**src/rtl/pwm_pkg.sv**
```systemverilog
// rtl/pwm_pkg.sv - shared state encoding for the PWM duty-cycle generator
package pwm_pkg;

    typedef enum logic {
        IDLE = 1'b0,
        RUN  = 1'b1
    } state_t;

    localparam int DEFAULT_WIDTH = 4;

endpackage

```
**src/rtl/pwm_gen_if.sv**
```systemverilog
// rtl/pwm_gen_if.sv - count, duty handshake and waveform bundle for pwm_gen
interface pwm_gen_if #(
    parameter int Width = 4
);

    logic [Width-1:0] cnt_i;
    logic [Width-1:0] duty_i;
    logic             duty_valid_i;
    logic             duty_ready_o;
    logic             pwm_o;
    logic             period_o;

    modport master (
        output cnt_i,
        output duty_i,
        output duty_valid_i,
        input  duty_ready_o,
        input  pwm_o,
        input  period_o
    );

    modport slave (
        input  cnt_i,
        input  duty_i,
        input  duty_valid_i,
        output duty_ready_o,
        output pwm_o,
        output period_o
    );

endinterface

```
**src/rtl/dff.sv**
```systemverilog
// rtl/dff.sv - width-parameterised enable flop with synchronous active-high reset to zero
module dff #(
    parameter int Width = 1
) (
    input  logic             clk,
    input  logic             rst,
    input  logic             en,
    input  logic [Width-1:0] d,
    output logic [Width-1:0] q
);

    always_ff @(posedge clk) begin
        if (rst) begin
            q <= '0;
        end else if (en) begin
            q <= d;
        end
    end

endmodule

```
**src/rtl/lt_cmp.sv**
```systemverilog
// rtl/lt_cmp.sv - combinational unsigned less-than comparator
module lt_cmp #(
    parameter int Width = 4
) (
    input  logic [Width-1:0] a,
    input  logic [Width-1:0] b,
    output logic             lt
);

    assign lt = (a < b);

endmodule

```
**src/rtl/pwm_gen.sv**
```systemverilog
// rtl/pwm_gen.sv - registered PWM generator with period-boundary duty updates
module pwm_gen
    import pwm_pkg::*;
#(
    parameter int Width = DEFAULT_WIDTH
) (
    input  logic     clk_i,
    input  logic     rst_i,
    pwm_gen_if.slave bus
);

    state_t           state_q;
    logic             pwm_q;
    logic             period_q;
    logic             pend_valid_q;
    logic [Width-1:0] cnt_q;
    logic [Width-1:0] pend_q;
    logic [Width-1:0] active_q;
    logic [Width-1:0] d_eff;
    logic             cnt_zero;
    logic             entering;
    logic             period_start;
    logic             apply;
    logic             transfer;
    logic             cnt_lt_duty;

    assign cnt_zero = (bus.cnt_i == '0);
    assign entering = (state_q == IDLE) && cnt_zero;
    // A count parked at zero must not retrigger, hence the check against last cycle's count.
    assign period_start = entering || ((state_q == RUN) && cnt_zero && (cnt_q != '0));
    assign apply        = period_start && pend_valid_q;
    assign transfer     = bus.duty_valid_i && !pend_valid_q;
    assign d_eff        = apply ? pend_q : active_q;

    dff #(.Width(Width)) u_cnt_q (
        .clk (clk_i),
        .rst (rst_i),
        .en  (1'b1),
        .d   (bus.cnt_i),
        .q   (cnt_q)
    );

    dff #(.Width(Width)) u_pend_q (
        .clk (clk_i),
        .rst (rst_i),
        .en  (transfer),
        .d   (bus.duty_i),
        .q   (pend_q)
    );

    dff #(.Width(Width)) u_active_q (
        .clk (clk_i),
        .rst (rst_i),
        .en  (apply),
        .d   (pend_q),
        .q   (active_q)
    );

    lt_cmp #(.Width(Width)) u_cmp (
        .a  (bus.cnt_i),
        .b  (d_eff),
        .lt (cnt_lt_duty)
    );

    always_ff @(posedge clk_i) begin
        if (rst_i) begin
            state_q      <= IDLE;
            pwm_q        <= 1'b0;
            period_q     <= 1'b0;
            pend_valid_q <= 1'b0;
        end else begin
            case (state_q)
                IDLE: if (entering) state_q <= RUN;
                RUN:  state_q <= RUN;
                default: state_q <= IDLE;
            endcase
            pwm_q    <= ((state_q == RUN) || entering) && cnt_lt_duty;
            period_q <= period_start;
            // Ready is low while pending, so apply and transfer never coincide.
            if (apply) begin
                pend_valid_q <= 1'b0;
            end else if (transfer) begin
                pend_valid_q <= 1'b1;
            end
        end
    end

    assign bus.duty_ready_o = !pend_valid_q;
    assign bus.pwm_o        = pwm_q;
    assign bus.period_o     = period_q;

endmodule

```
**src/flat_wrapper.sv**
```systemverilog
// flat-port wrapper written by rule: the top's interface ports become plain ports
module pwm_gen_flat import pwm_pkg::*;
#(
    parameter int Width = DEFAULT_WIDTH
)
  (clk_i, rst_i, bus_cnt_i, bus_duty_i, bus_duty_valid_i, bus_duty_ready_o, bus_pwm_o, bus_period_o);
  pwm_gen_if #(.Width(Width)) bus_i ();
  input  logic clk_i;
  input  logic rst_i;
  input wire logic [$bits(bus_i.cnt_i)-1:0] bus_cnt_i;
  input wire logic [$bits(bus_i.duty_i)-1:0] bus_duty_i;
  input wire logic [$bits(bus_i.duty_valid_i)-1:0] bus_duty_valid_i;
  output wire logic [$bits(bus_i.duty_ready_o)-1:0] bus_duty_ready_o;
  output wire logic [$bits(bus_i.pwm_o)-1:0] bus_pwm_o;
  output wire logic [$bits(bus_i.period_o)-1:0] bus_period_o;
  assign bus_i.cnt_i = bus_cnt_i;
  assign bus_i.duty_i = bus_duty_i;
  assign bus_i.duty_valid_i = bus_duty_valid_i;
  assign bus_duty_ready_o = bus_i.duty_ready_o;
  assign bus_pwm_o = bus_i.pwm_o;
  assign bus_period_o = bus_i.period_o;
  pwm_gen #(.Width(Width)) u_core (.clk_i(clk_i), .rst_i(rst_i), .bus(bus_i));
endmodule
```
**config.mk**
```make
export PLATFORM = asap7
export DESIGN_NAME = pwm_gen_flat
export DESIGN_NICKNAME = d
export VERILOG_FILES = /design/src/rtl/pwm_pkg.sv /design/src/rtl/pwm_gen_if.sv /design/src/rtl/dff.sv /design/src/rtl/lt_cmp.sv /design/src/rtl/pwm_gen.sv /design/src/flat_wrapper.sv
export SDC_FILE = /design/constraint.sdc
export NUM_CORES = 1
export LEC_CHECK = 0
export ABC_AREA = 1
export BUFFER_PORTS_ARGS = -buffer_cell BUFx2_ASAP7_75t_R
export CAP_MARGIN = 20
export CORE_MARGIN = 0.5
export CORE_UTILIZATION = 59
export CORNER = TC
export DETAILED_ROUTE_END_ITERATION = 10
export PLACE_DENSITY = 0.83
export SYNTH_ARGS = -nofsm -noshare
export SYNTH_HDL_FRONTEND = slang
export SYNTH_SLANG_ARGS = --single-unit
```
**constraint.sdc**
```tcl
# times in ps, capacitances in fF
create_clock -name clk_i -period 555 [get_ports clk_i]
set_input_delay 27.75 -clock clk_i [delete_from_list [all_inputs] [get_ports clk_i]]
set_output_delay 27.75 -clock clk_i [all_outputs]
set_load 5 [all_outputs]
```
==> summary.md, run 1 <==
| Metric | Value |
|---|---|
| Outcome | `finished, final reports clean` |
| LEAKAGE | `10.1 nW` |
| Starting density of the core | `0.612` |
| Tmin final | `roughly 260 ps` |
| Die ar. | `29.1 µm²` |
| Placed Instance Area | `13.2 µm²` |
| Share of cells above drive strength 1 | `0.300` |
| Core Region | `between 15 and 20 µm²` |
| FILL cells | `109` |
| Synth Cell Area | `11.4 µm²` |
| Post-CTS Setup Bufs | `0` |
| Chip width | `5.40 µm` |
| # diodes | `0` |
| YS warnings | `1` |
| Post-synthesis sequential area ratio | `0.409` |
| Hold path start | `bus_cnt_i[1]` |
| Worst setup EP type | `register` |
| Area grow syn2layout | `17.8%` |
| Clock Path Buffers | `2` |
| Worst slew pin tran | `91.6 ps` |
| Gate Count Post-Synth | `85` |
| DRT iter0 DRCs | `9` |
| HP Class | `in2reg` |
| Gp weighted congestion | `0.497` |
| Final setup fails | `0` |
| Final Max Tran Viols | `0` |
| FF-to-FF End | `u_core.bus.pwm_o$_SDFF_PP0_` |
| # clock sinks | `16` |
| Hpwl dp | `126 µm` |
| Adder-Cell Fraction of Synth Area | `0` |
| H-tree levels | `1` |
| Site Rows | `16` |
| Worst-skew pair later-pin latency | `43 ps` |
| MaxCap Viol Count | `0` |
| Die extent in y | `5.40 µm` |
| Total power | `roughly 0.063 mW` |
| FMAX | `3.92 GHz` |
| Setup CP Type | `reg2reg` |
| Hold buffers post-CTS | `0` |
| Hold Path Stages | `3` |
| Final Skew | `3.13 ps` |
| Final period utilization | `0.460` |
| Cell area after layout | `13.4 µm²` |
| Clock transition at the registers of the reported paths | `27 ps` |
| Wire per inst | `1.13 µm` |
| I/O pin count | `14` |
| Crit path required time | `slightly below 600 ps` |
| Post-CTS Resized | `0` |
| Post-synthesis simple-gate area fraction | `0.332` |
| Worst Hold Slack | `between 10 and 15 ps` |
| Startpoint types | `register` |
| Crit-path max FO | `7` |
| DRC viols | `0` |
| Largest family of logic cells by synthesized area | `simple AND/OR/NAND/NOR gates` |
| Peak VDD IR | `1460 µV` |
| DR vias/cell | `5.34` |
| FF-to-FF path depth | `9` |
| RSZ-0062 raised after global routing | `false` |
| Fin Setup TNS | `0 ps` |
| Final #Nets | `113` |
| Commonest cells after routing, fill and taps aside | `BUFx2 (16), DFFHQNx1 (16), NOR2x1 (12)` |
| First-pass GRT wire length | `276 µm` |
| Syn avg cell area | `0.134 µm²` |
| #FFs+latches synth | `16` |
| Reg2reg start | `u_core.u_cnt_q.q[2]$_SDFF_PP0_` |
| Vias in the first global route | `about 740` |
| Largest net degree at the start of global routing | `9` |
| Power Density | `4650 nW/µm²` |
| WL final | `149 µm` |
| Max-slew headroom | `0.714` |
| Hold path endpoint | `u_core.u_cnt_q.q[1]$_SDFF_PP0_` |
| GRT Total Usage | `0.0782` |
| Final Hold Vio Count | `0` |
| Port bufs | `13` |
| Compound-cell area share of the yosys netlist | `0.201` |
| XOR/XNOR Fraction of Synth Area | `0` |
| Root buf cell | `BUFx2` |
| Drt first pass iters | `2` |
| Num CTS Buffers | `3` |
| CTS tree | `built` |
| WP data arrival | `286 ps` |
| Post-Syn Nets | `96` |
| Unique masters post-synth | `17` |
| Grt total ovfl | `0` |
| R2r setup slk | `300 ps` |
| Vias after detailed routing | `705` |
| Antenna-violating nets left | `0` |
## layer usage
layer / vias up / wire [µm] / global-route usage
M2: 366 / 58 / 0.159
M1: 305 / - / -
M7: - / 0 / 0
M5: 0 / 4 / 0.0348
M4: 11 / 5 / 0.0213
M6: 0 / 0 / 0
M3: 23 / 80 / 0.164
## worst max-delay path, stage by stage (launching register included)
cell	delay (ps)
DFFHQNx1	63
NAND2x1	21
NOR2x1	14
AOI21x1	46
NAND3x1	27
AOI21x1	19
NOR2x1	18
INVx2	11
NOR2x1	10
AOI21x1	12
## final cells by class
class                           instances  area (µm²)  share of cell area
Timing Repair Buffer                   13       0.948              0.0705
Sequential cell                        16        4.67               0.347
Inverter                               13       0.598              0.0445
Multi-Input combinational cell         55        6.08               0.452
Clock buffer                            3       0.219              0.0163
Tap cell                               32       0.933              0.0694
## cells in the mapped netlist
master / number / area, µm²
OA21x2: 1 / 0.102
INVx1: 11 / 0.481
BUFx2: 1 / 0.0729
DFFHQNx1: 16 / 4.67
INVx2: 2 / 0.117
NAND3x1: 5 / 0.802
NOR2x2: 3 / 0.437
AND3x1: 3 / 0.262
OA211x2: 5 / 0.583
NAND2x1: 8 / 0.700
AOI21x1: 8 / 0.933
OAI21x1: 5 / 0.583
NOR2x1: 12 / 1.05
AO21x1: 1 / 0.0875
NAND2x2: 2 / 0.292
AND2x2: 1 / 0.0875
NOR3x1: 1 / 0.160
## flip-flops by register name (all words and copies together), names as in the netlist
name                 cells
u_core.u_cnt_q.q         4
u_core.state_q           1
u_core.bus.pwm_o         1
u_core.pend_valid_q      1
u_core.u_pend_q.q        4
u_core.bus.period_o      1
u_core.u_active_q.q      4
## report_power, final
part           total, mW  internal, mW  switching (mW)
registers         0.0371        0.0355         0.00153
logic            0.00984       0.00383         0.00600
clock network     0.0156       0.00563         0.00999
total             0.0625        0.0450          0.0175
## through the flow
| stage | cells | util | setup WS [ps] |
|---|---|---|---|
| finish | 132 | 0.720 | 300 |
| global route | 132 | 0.720 | 288 |
| CTS | 132 | 0.720 | 298 |
| detailed placement | 129 | 0.709 | 299 |
| global placement | 129 | 0.709 | 303 |
| floorplan | 85 | - | 301 |
## cell families (layout without fill, tap and decap cells)
group / count (synthesis) / in the layout
and+or+nand+nor: 35 / 35
buffers and inverters: 14 / 29
DFF: 16 / 16
AOI/OAI and AO/OA: 20 / 20
## worst max path at each step
| stage | from | to | slack, ps |
|---|---|---|---|
| finish | u_core.u_cnt_q.q[2]$_SDFF_PP0_ | u_core.bus.pwm_o$_SDFF_PP0_ | 300 |
| global route | u_core.u_cnt_q.q[2]$_SDFF_PP0_ | u_core.bus.pwm_o$_SDFF_PP0_ | 288 |
| CTS | u_core.u_cnt_q.q[2]$_SDFF_PP0_ | u_core.bus.pwm_o$_SDFF_PP0_ | 298 |
| detailed placement | u_core.u_cnt_q.q[2]$_SDFF_PP0_ | u_core.bus.pwm_o$_SDFF_PP0_ | 299 |
| global placement | u_core.u_cnt_q.q[2]$_SDFF_PP0_ | u_core.bus.pwm_o$_SDFF_PP0_ | 303 |
| floorplan | u_core.pend_valid_q$_SDFFE_PP0P_ | u_core.bus.pwm_o$_SDFF_PP0_ | 301 |
Note: power is estimated with default switching activity, not from simulation.
==> run 2, diff against run 1 <==
Settings changed: ABC_AREA 1 to 0, CORE_UTILIZATION 59 to 48, PLACE_DENSITY 0.83 to 0.73.
Clock period 555 ps to 230 ps, I/O delays scaled along.
==> run 2 against run 1 <==
Compared with the run above:
- largest power group unchanged
- final cell count is 3.0% lower
- utilization is 4.5 points lower
- count of clock-buffer cells in the layout is 1 higher
- critical endpoint unchanged
- critical path depth is 3 lower
- the run now ends with setup timing unresolved
==> summary.md, run 2 <==
| Metric | Value |
|---|---|
| Switching Fraction | `0.245 (-0.0354)` |
| Combinational share of power | `0.134 (-0.023)` |
| Int Power | `0.114 mW (+150%)` |
| Synth Cell Area | `9.56 µm² (-16%)` |
| Die ar. | `29.8 µm² (+2.4%)` |
| CTS tree | `built` |
| #FFs+latches synth | `16 (unchanged)` |
| # clock sinks | `16 (unchanged)` |
| Hpwl dp | `109 µm (-13%)` |
| Post-CTS Setup Bufs | `0 (unchanged)` |
| Die extent in y | `5.46 µm (+1.2%)` |
| Final period utilization | `1.02 (+0.558)` |
| HP Class | `in2reg` |
| Failing checks | `setup timing` |
| Hold Path Stages | `3 (unchanged)` |
| Ranking of synthesized cells by area | `DFFHQNx1 (49%), NAND2x1 (6.4%), OA211x2 (6.1%)` |
| Worst setup EP type | `register` |
| NetSw | `0.0371 mW (+110%)` |
| Chip width | `5.46 µm (+1.2%)` |
| Synth top cells by count | `DFFHQNx1 (16), INVx1 (9), NAND2x1 (7), AND2x2 (6), OA211x2 (5)` |
| MaxCap Viol Count | `0 (unchanged)` |
| Num CTS Buffers | `3 (unchanged)` |
| Share of cells above drive strength 1 | `0.521 (+0.221)` |
| Site Rows | `16 (unchanged)` |
| Hold path endpoint | `u_core.u_active_q.q[3]$_SDFF_PP0_` |
| Commonest cells after routing, fill and taps aside | `BUFx2 (27), DFFHQNx1 (15), INVx1 (9)` |
| DRT iter0 DRCs | `6 (-3)` |
| Final Hold Vio Count | `0 (unchanged)` |
| Clock Path Buffers | `2 (unchanged)` |
| Post-synthesis sequential area ratio | `0.488 (+0.0791)` |
| Reg2reg start | `u_core.u_cnt_q.q[0]$_SDFF_PP0_` |
| Sequential share of power | `0.584 (-0.009)` |
| Hold path start | `rst_i` |
| DR vias/cell | `5.18 (-3.0%)` |
| Largest net degree at the start of global routing | `12 (+3)` |
| Most frequent cell after synthesis | `DFFHQNx1` |
| Ys async rst share | `0 (unchanged)` |
| Peak VDD IR | `5050 µV (+240%)` |
| Clock transition at the registers of the reported paths | `29 ps (+2 ps)` |
| Vias after detailed routing | `663 (-6.0%)` |
| Share of Yosys cell area claimed by the top area cell type | `0.488 (+0.0791)` |
| Grt total ovfl | `0 (unchanged)` |
| YS warnings | `1 (unchanged)` |
| First-pass GRT wire length | `263 µm (-4.7%)` |
| GRT Total Usage | `0.0753 (-0.00289)` |
| Top Registers | `u_core.u_active_q.q x4, u_core.u_cnt_q.q x4, u_core.u_pend_q.q x4` |
| Unique masters post-synth | `18 (+1)` |
| Port bufs | `13 (unchanged)` |
| Startpoint types | `register` |
| Crit path required time | `272 ps (-314 ps)` |
| Area grow syn2layout | `33.4%` |
| Final Skew | `3.69 ps (+0.560 ps)` |
| RSZ-0062 raised after global routing | `true` |
| # diodes | `0 (unchanged)` |
| Post-Syn Nets | `77 (-20%)` |
| FF-to-FF path depth | `6 (-3)` |
| Post-synth top flop | `DFFHQNx1` |
| WL final | `149 µm (unchanged)` |
| Core Region | `18.9 µm² (+1.3%)` |
| LEAKAGE | `11.0 nW (+8.7%)` |
| DRC viols | `0 (unchanged)` |
| Fin Setup TNS | `-4.09 ps (-4.09 ps)` |
| Crit-path max FO | `7 (unchanged)` |
| Setup ws final | `-4.09 ps (-304 ps)` |
| Max-slew headroom | `0.772 (+0.0584)` |
| Post-CTS Resized | `0 (unchanged)` |
| Antenna-violating nets left | `0 (unchanged)` |
| Gp weighted congestion | `0.484 (-2.6%)` |
| Final #Nets | `108 (-4.4%)` |
| Outcome | `complete, but fails checks` |
| Root buf cell | `BUFx2` |
| FF-to-FF End | `u_core.bus.pwm_o$_SDFF_PP0_` |
| Cell taking the most area after synthesis | `DFFHQNx1` |
| FILL cells | `110 (+0.92%)` |
| Area of the multi-input gates | `4.43 µm² (-27%)` |
| Clock network power share | `0.282 (+0.032)` |
| Reg area | `4.68 µm² (+0.31%)` |
| Pre-CTS setup slack | `-9.60 ps (-309 ps)` |
| FMAX | `4.27 GHz (+9.1%)` |
| Gate Count Post-Synth | `66 (-22%)` |
| Syn avg cell area | `0.145 µm² (+7.9%)` |
| R2r setup slk | `-4 ps (-304 ps)` |
| Vias in the first global route | `721 (-2.2%)` |
| WP data arrival | `276 ps (-10 ps)` |
| Final Max Tran Viols | `0 (unchanged)` |
| Starting density of the core | `0.506 (-0.106)` |
| Worst slew pin tran | `72.9 ps (-18.7 ps)` |
| Util after Layout | `0.675 (-0.0452)` |
| I/O pin count | `14 (unchanged)` |
| Most common cell after layout, fill and taps aside | `BUFx2` |
| Setup CP Type | `reg2reg` |
| Drt first pass iters | `2 (unchanged)` |
| H-tree levels | `1 (unchanged)` |
| Wire per inst | `1.16 µm (+3.1%)` |
| Worst-skew pair later-pin latency | `43 ps (about the same)` |
| Power Density | `11900 nW/µm² (+160%)` |
| Final setup fails | `1 (+1)` |
| Tmin final | `234 ps (-21.2 ps)` |
run 2: cell types whose count changed after synthesis, moves of 2 or more:
cell / delta
NOR2x1: -10
AOI21x1: -5
OR4x2: +2
AND2x2: +5
OAI21x1: -5
NOR2x2: -2
INVx1: -2
NAND3x1: -5
INVx2: -2
AOI211x1: +3
run 2: cells by family after synthesis:
kind of cell / count (synthesis) / synth area share
compound gates: 17 / 0.223
buf+inv: 10 / 0.0488
flops: 16 / 0.488
simple gates: 23 / 0.241
run 2: layout make-up:
cell class,instances,area share
flip-flops and latches,16,0.367
multi-input cells,40,0.347
repair buffers,27,0.159
well taps,32,0.0731
inverters,9,0.0309
clock buffers,4,0.0229
run 2: what timing repair did:
item / in CTS / in global routing
endpoints found under the setup margin: 1 / 1
gates cloned: 0 / 0
pin swaps: 4 / 1
hold buffers: 10 / 0
hold endpoints to repair: 13 / 0
run 2: worst max path at each step:
stage | depth (start not counted) | endpoint | from | slack, ps
after floorplan | 6 | u_core.bus.pwm_o$_SDFF_PP0_ | u_core.u_cnt_q.q[0]$_SDFF_PP0_ | 0.1
after global placement | 6 | u_core.bus.pwm_o$_SDFF_PP0_ | u_core.u_cnt_q.q[0]$_SDFF_PP0_ | -2
after detailed placement | 6 | u_core.bus.pwm_o$_SDFF_PP0_ | u_core.u_cnt_q.q[0]$_SDFF_PP0_ | -10
after CTS | 6 | u_core.bus.pwm_o$_SDFF_PP0_ | u_core.u_cnt_q.q[0]$_SDFF_PP0_ | -6
after global routing | 6 | u_core.bus.pwm_o$_SDFF_PP0_ | u_core.u_cnt_q.q[0]$_SDFF_PP0_ | -10
final | 6 | u_core.bus.pwm_o$_SDFF_PP0_ | u_core.u_cnt_q.q[0]$_SDFF_PP0_ | -4
run 2: per-stage QoR:
| stage | instance area [µm²] | hold slack [ps] | cells | total power, mW |
|---|---|---|---|---|
| 4_1_cts | 12.8 | 1.07 | 128 | 0.151 |
| 5_1_grt | 12.8 | 0.710 | 128 | 0.155 |
| 6_report | 12.8 | 0.590 | 128 | 0.152 |
| 3_5_place_dp | 11.7 | 37.0 | 114 | 0.109 |
| 2_1_floorplan | 9.58 | 7.19 | 66 | 0.103 |
| 3_3_place_gp | 11.7 | 36.5 | 114 | 0.109 |
run 2: layer usage:
| metal | routed length [µm] | track usage | share of wire | vias to the layer above |
|---|---|---|---|---|
| M1 | - | - | - | 283 |
| M2 | 53 | 0.134 | 0.36 | 340 |
| M3 | 78 | 0.163 | 0.52 | 24 |
| M4 | 4 | 0.0179 | 0.027 | 16 |
| M5 | 12 | 0.0539 | 0.081 | 0 |
| M6 | 0 | 0 | 0 | 0 |
| M7 | 0 | 0 | 0 | - |
run 2: worst max-delay path, stage by stage, from the launching register on:
cell,delay [ps]
DFFHQNx1,57
NAND2x1,10
OR4x2,54
NAND2x2,27
AOI211x1,25
AO221x1,36
OA21x2,24
run 2: power groups by stage:
stage / logic [mW] / clock network (mW) / registers [mW]
floorplan: 0.0106 / 0 / 0.0923
detailed placement: 0.0174 / 0 / 0.0919
global route: 0.0214 / 0.0448 / 0.0887
finish: 0.0204 / 0.0428 / 0.0885
global placement: 0.0172 / 0 / 0.0919
CTS: 0.0203 / 0.0425 / 0.0886
==> run 3, diff against run 2 <==
Settings changed: ABC_AREA 0 to 1, CORE_MARGIN 0.5 to 1, CORE_UTILIZATION 48 to 49, PLACE_DENSITY 0.73 to 0.74.
==> run 3 against run 2 <==
Compared with the run above:
- the flow now finishes without violations
- critical path depth is 3 higher
- register-to-register slack better by 5 ps
- count of clock-buffer cells in the layout stayed put
- hold slack better by 7.6 ps
- critical endpoint unchanged
- global-route usage is 2.1 points lower
- combinational power is 50% higher
- largest cell class is now multi-input combinational cells
- sequential share of layout area is 5.9 points lower
==> summary.md, run 3 (same netlist as run 1, synthesis figures left out) <==
| Metric | Value |
|---|---|
| Setup ws final | `0.607 ps (+4.69 ps)` |
| Port bufs | `13 (unchanged)` |
| Most common cell after layout, fill and taps aside | `BUFx2` |
| # clock sinks | `16 (unchanged)` |
| Peak VDD IR | `4040 µV (-20%)` |
| Largest net degree at the start of global routing | `10 (-2)` |
| Commonest cells after routing, fill and taps aside | `BUFx2 (27), DFFHQNx1 (15), NOR2x1 (12)` |
| Crit path required time | `275 ps (+3 ps)` |
| Vias in the first global route | `767 (+6.4%)` |
| Post-CTS Setup Bufs | `0 (unchanged)` |
| WL final | `171 µm (+15%)` |
| Worst slew pin tran | `69.8 ps (-3.03 ps)` |
| Power Density | `11000 nW/µm² (-7.2%)` |
| Site Rows | `17 (+1)` |
| Util after Layout | `0.696 (+0.0207)` |
| Total power | `0.167 mW (+10%)` |
| Area grow syn2layout | `33.0%` |
| Clock transition at the registers of the reported paths | `29 ps (about the same)` |
| Die extent in y | `6.83 µm (+25%)` |
| CTS tree | `built` |
| CP Cell Sequence | `NAND2x1 > NOR2x1 > AOI21x1 > BUFx3 > AOI21x1 > OAI21x1 > NOR2x1 > NOR2x1 > AOI21x1` |
| HP Class | `in2reg` |
| First-pass GRT wire length | `299 µm (+14%)` |
| Die ar. | `46.6 µm² (+56%)` |
| Drt first pass iters | `3 (+1)` |
| Final period utilization | `0.997 (-0.0204)` |
| Worst setup EP type | `register` |
| WP data arrival | `274 ps (-2 ps)` |
| I/O pin count | `14 (unchanged)` |
| Vias after detailed routing | `790 (+19%)` |
| MaxCap Viol Count | `0 (unchanged)` |
| R2r setup slk | `0.6 ps (+5 ps)` |
| Final Max Tran Viols | `0 (unchanged)` |
| Final setup fails | `0 (-1)` |
| DRT iter0 DRCs | `5 (-1)` |
| Hpwl dp | `133 µm (+21%)` |
| Antenna-violating nets left | `0 (unchanged)` |
| Slowest-stage cell, CP | `DFFHQNx1` |
| Grt total ovfl | `0 (unchanged)` |
| Crit-path max FO | `4 (-3)` |
| Root buf cell | `BUFx2` |
| Tmin final | `229 ps (-4.69 ps)` |
| Final #Nets | `131 (+21%)` |
| LEAKAGE | `12.2 nW (+11%)` |
| Crit path buf inv count | `1 (+1)` |
| DR vias/cell | `5.16 (-0.31%)` |
| Starting density of the core | `0.523 (+0.0172)` |
| Chip width | `6.83 µm (+25%)` |
| Clock Path Buffers | `2 (unchanged)` |
| Core Region | `21.8 µm² (+15%)` |
| Pre-CTS setup slack | `-1.83 ps (+7.77 ps)` |
| FMAX | `4.36 GHz (+2.0%)` |
| Final Skew | `3.21 ps (-0.486 ps)` |
| # diodes | `0 (unchanged)` |
| Wire per inst | `1.12 µm (-4.0%)` |
| Gp weighted congestion | `0.479 (-1.2%)` |
| Final Hold Vio Count | `0 (unchanged)` |
| Largest delay share family, worst path | `compound AO/OA/AOI/OAI gates` |
| Num CTS Buffers | `3 (unchanged)` |
| Outcome | `finished, final reports clean` |
| H-tree levels | `1 (unchanged)` |
| Top Registers | `u_core.u_active_q.q x4, u_core.u_cnt_q.q x4, u_core.u_pend_q.q x4` |
| Startpoint types | `register` |
| Share of cells above drive strength 1 | `0.429 (-0.0923)` |
| DRC viols | `0 (unchanged)` |
| Setup CP Type | `reg2reg` |
| RSZ-0062 raised after global routing | `true` |
| Worst-skew pair later-pin latency | `44 ps (about the same)` |
| Max-slew headroom | `0.782 (+0.00947)` |
| Worst path max stage delay | `60 ps (+3 ps)` |
| GRT Total Usage | `0.0540 (-0.0214)` |
==> run 3: cell count changes in the layout (fill, tap and decap cells not counted), moves of 2 or more <==
cell / delta
OR4x2: -2
AOI211x1: -3
NOR2x2: +2
NAND3x1: +4
AND2x2: -5
AOI21x1: +5
OAI21x1: +5
INVx2: +2
INVx1: +2
NOR2x1: +10
BUFx3: +3
==> run 3: stage by stage <==
step	instances	instance area, µm²	TNS (ps)	hold slack [ps]
5_1_grt	153	15.2	-9.17	7.74
4_1_cts	152	15.0	0	2.39
2_1_floorplan	85	11.4	-9.16	18.6
3_3_place_gp	138	13.9	0	43.4
6_report	153	15.2	0	8.22
3_5_place_dp	138	13.9	-1.83	43.5
==> run 3: cell type report <==
cell class | instances | area, µm²
well taps | 34 | 0.991
multi-input cells | 55 | 6.21
flip-flops and latches | 16 | 4.68
repair buffers | 31 | 2.36
fillers | 124 | 6.63
inverters | 13 | 0.598
clock buffers | 4 | 0.335
==> run 3: worst register-to-register path: stages (launching register included) <==
cell and delay [ps]:
DFFHQNx1 60, NAND2x1 19, NOR2x1 15, AOI21x1 32, BUFx3 36, AOI21x1 15, OAI21x1 18, NOR2x1 14
NOR2x1 12, AOI21x1 10
==> run 3: layer usage <==
metal  track usage  wire [µm]  vias up
M6               0          0        0
M2          0.0933         56      406
M3           0.113         89       33
M1               -          -      341
M7               0          0        -
M4          0.0267         15       10
M5          0.0322          8        0
==> run 3: power by group <==
group          switching, mW  internal, mW
registers            0.00312        0.0858
clock network         0.0266        0.0214
logic                 0.0168        0.0137
total                 0.0466         0.121
==> run 3: what timing repair did <==
| item | CTS | global route |
|---|---|---|
| hold endpoints to repair | 12 | 1 |
| endpoints found under the setup margin | 0 | 1 |
| resized for setup | 0 | 1 |
| hold buffers | 10 | 1 |
==> run 3: path summary, 6_finish.rpt <==
path,from,endpoint,cells past startpoint
max,u_core.u_cnt_q.q[2]$_SDFF_PP0_,u_core.bus.pwm_o$_SDFF_PP0_,9
min,rst_i,u_core.u_cnt_q.q[2]$_SDFF_PP0_,3
max reg2reg,u_core.u_cnt_q.q[2]$_SDFF_PP0_,u_core.bus.pwm_o$_SDFF_PP0_,9
min reg2reg,u_core.u_active_q.q[2]$_SDFF_PP0_,u_core.u_active_q.q[2]$_SDFF_PP0_,2
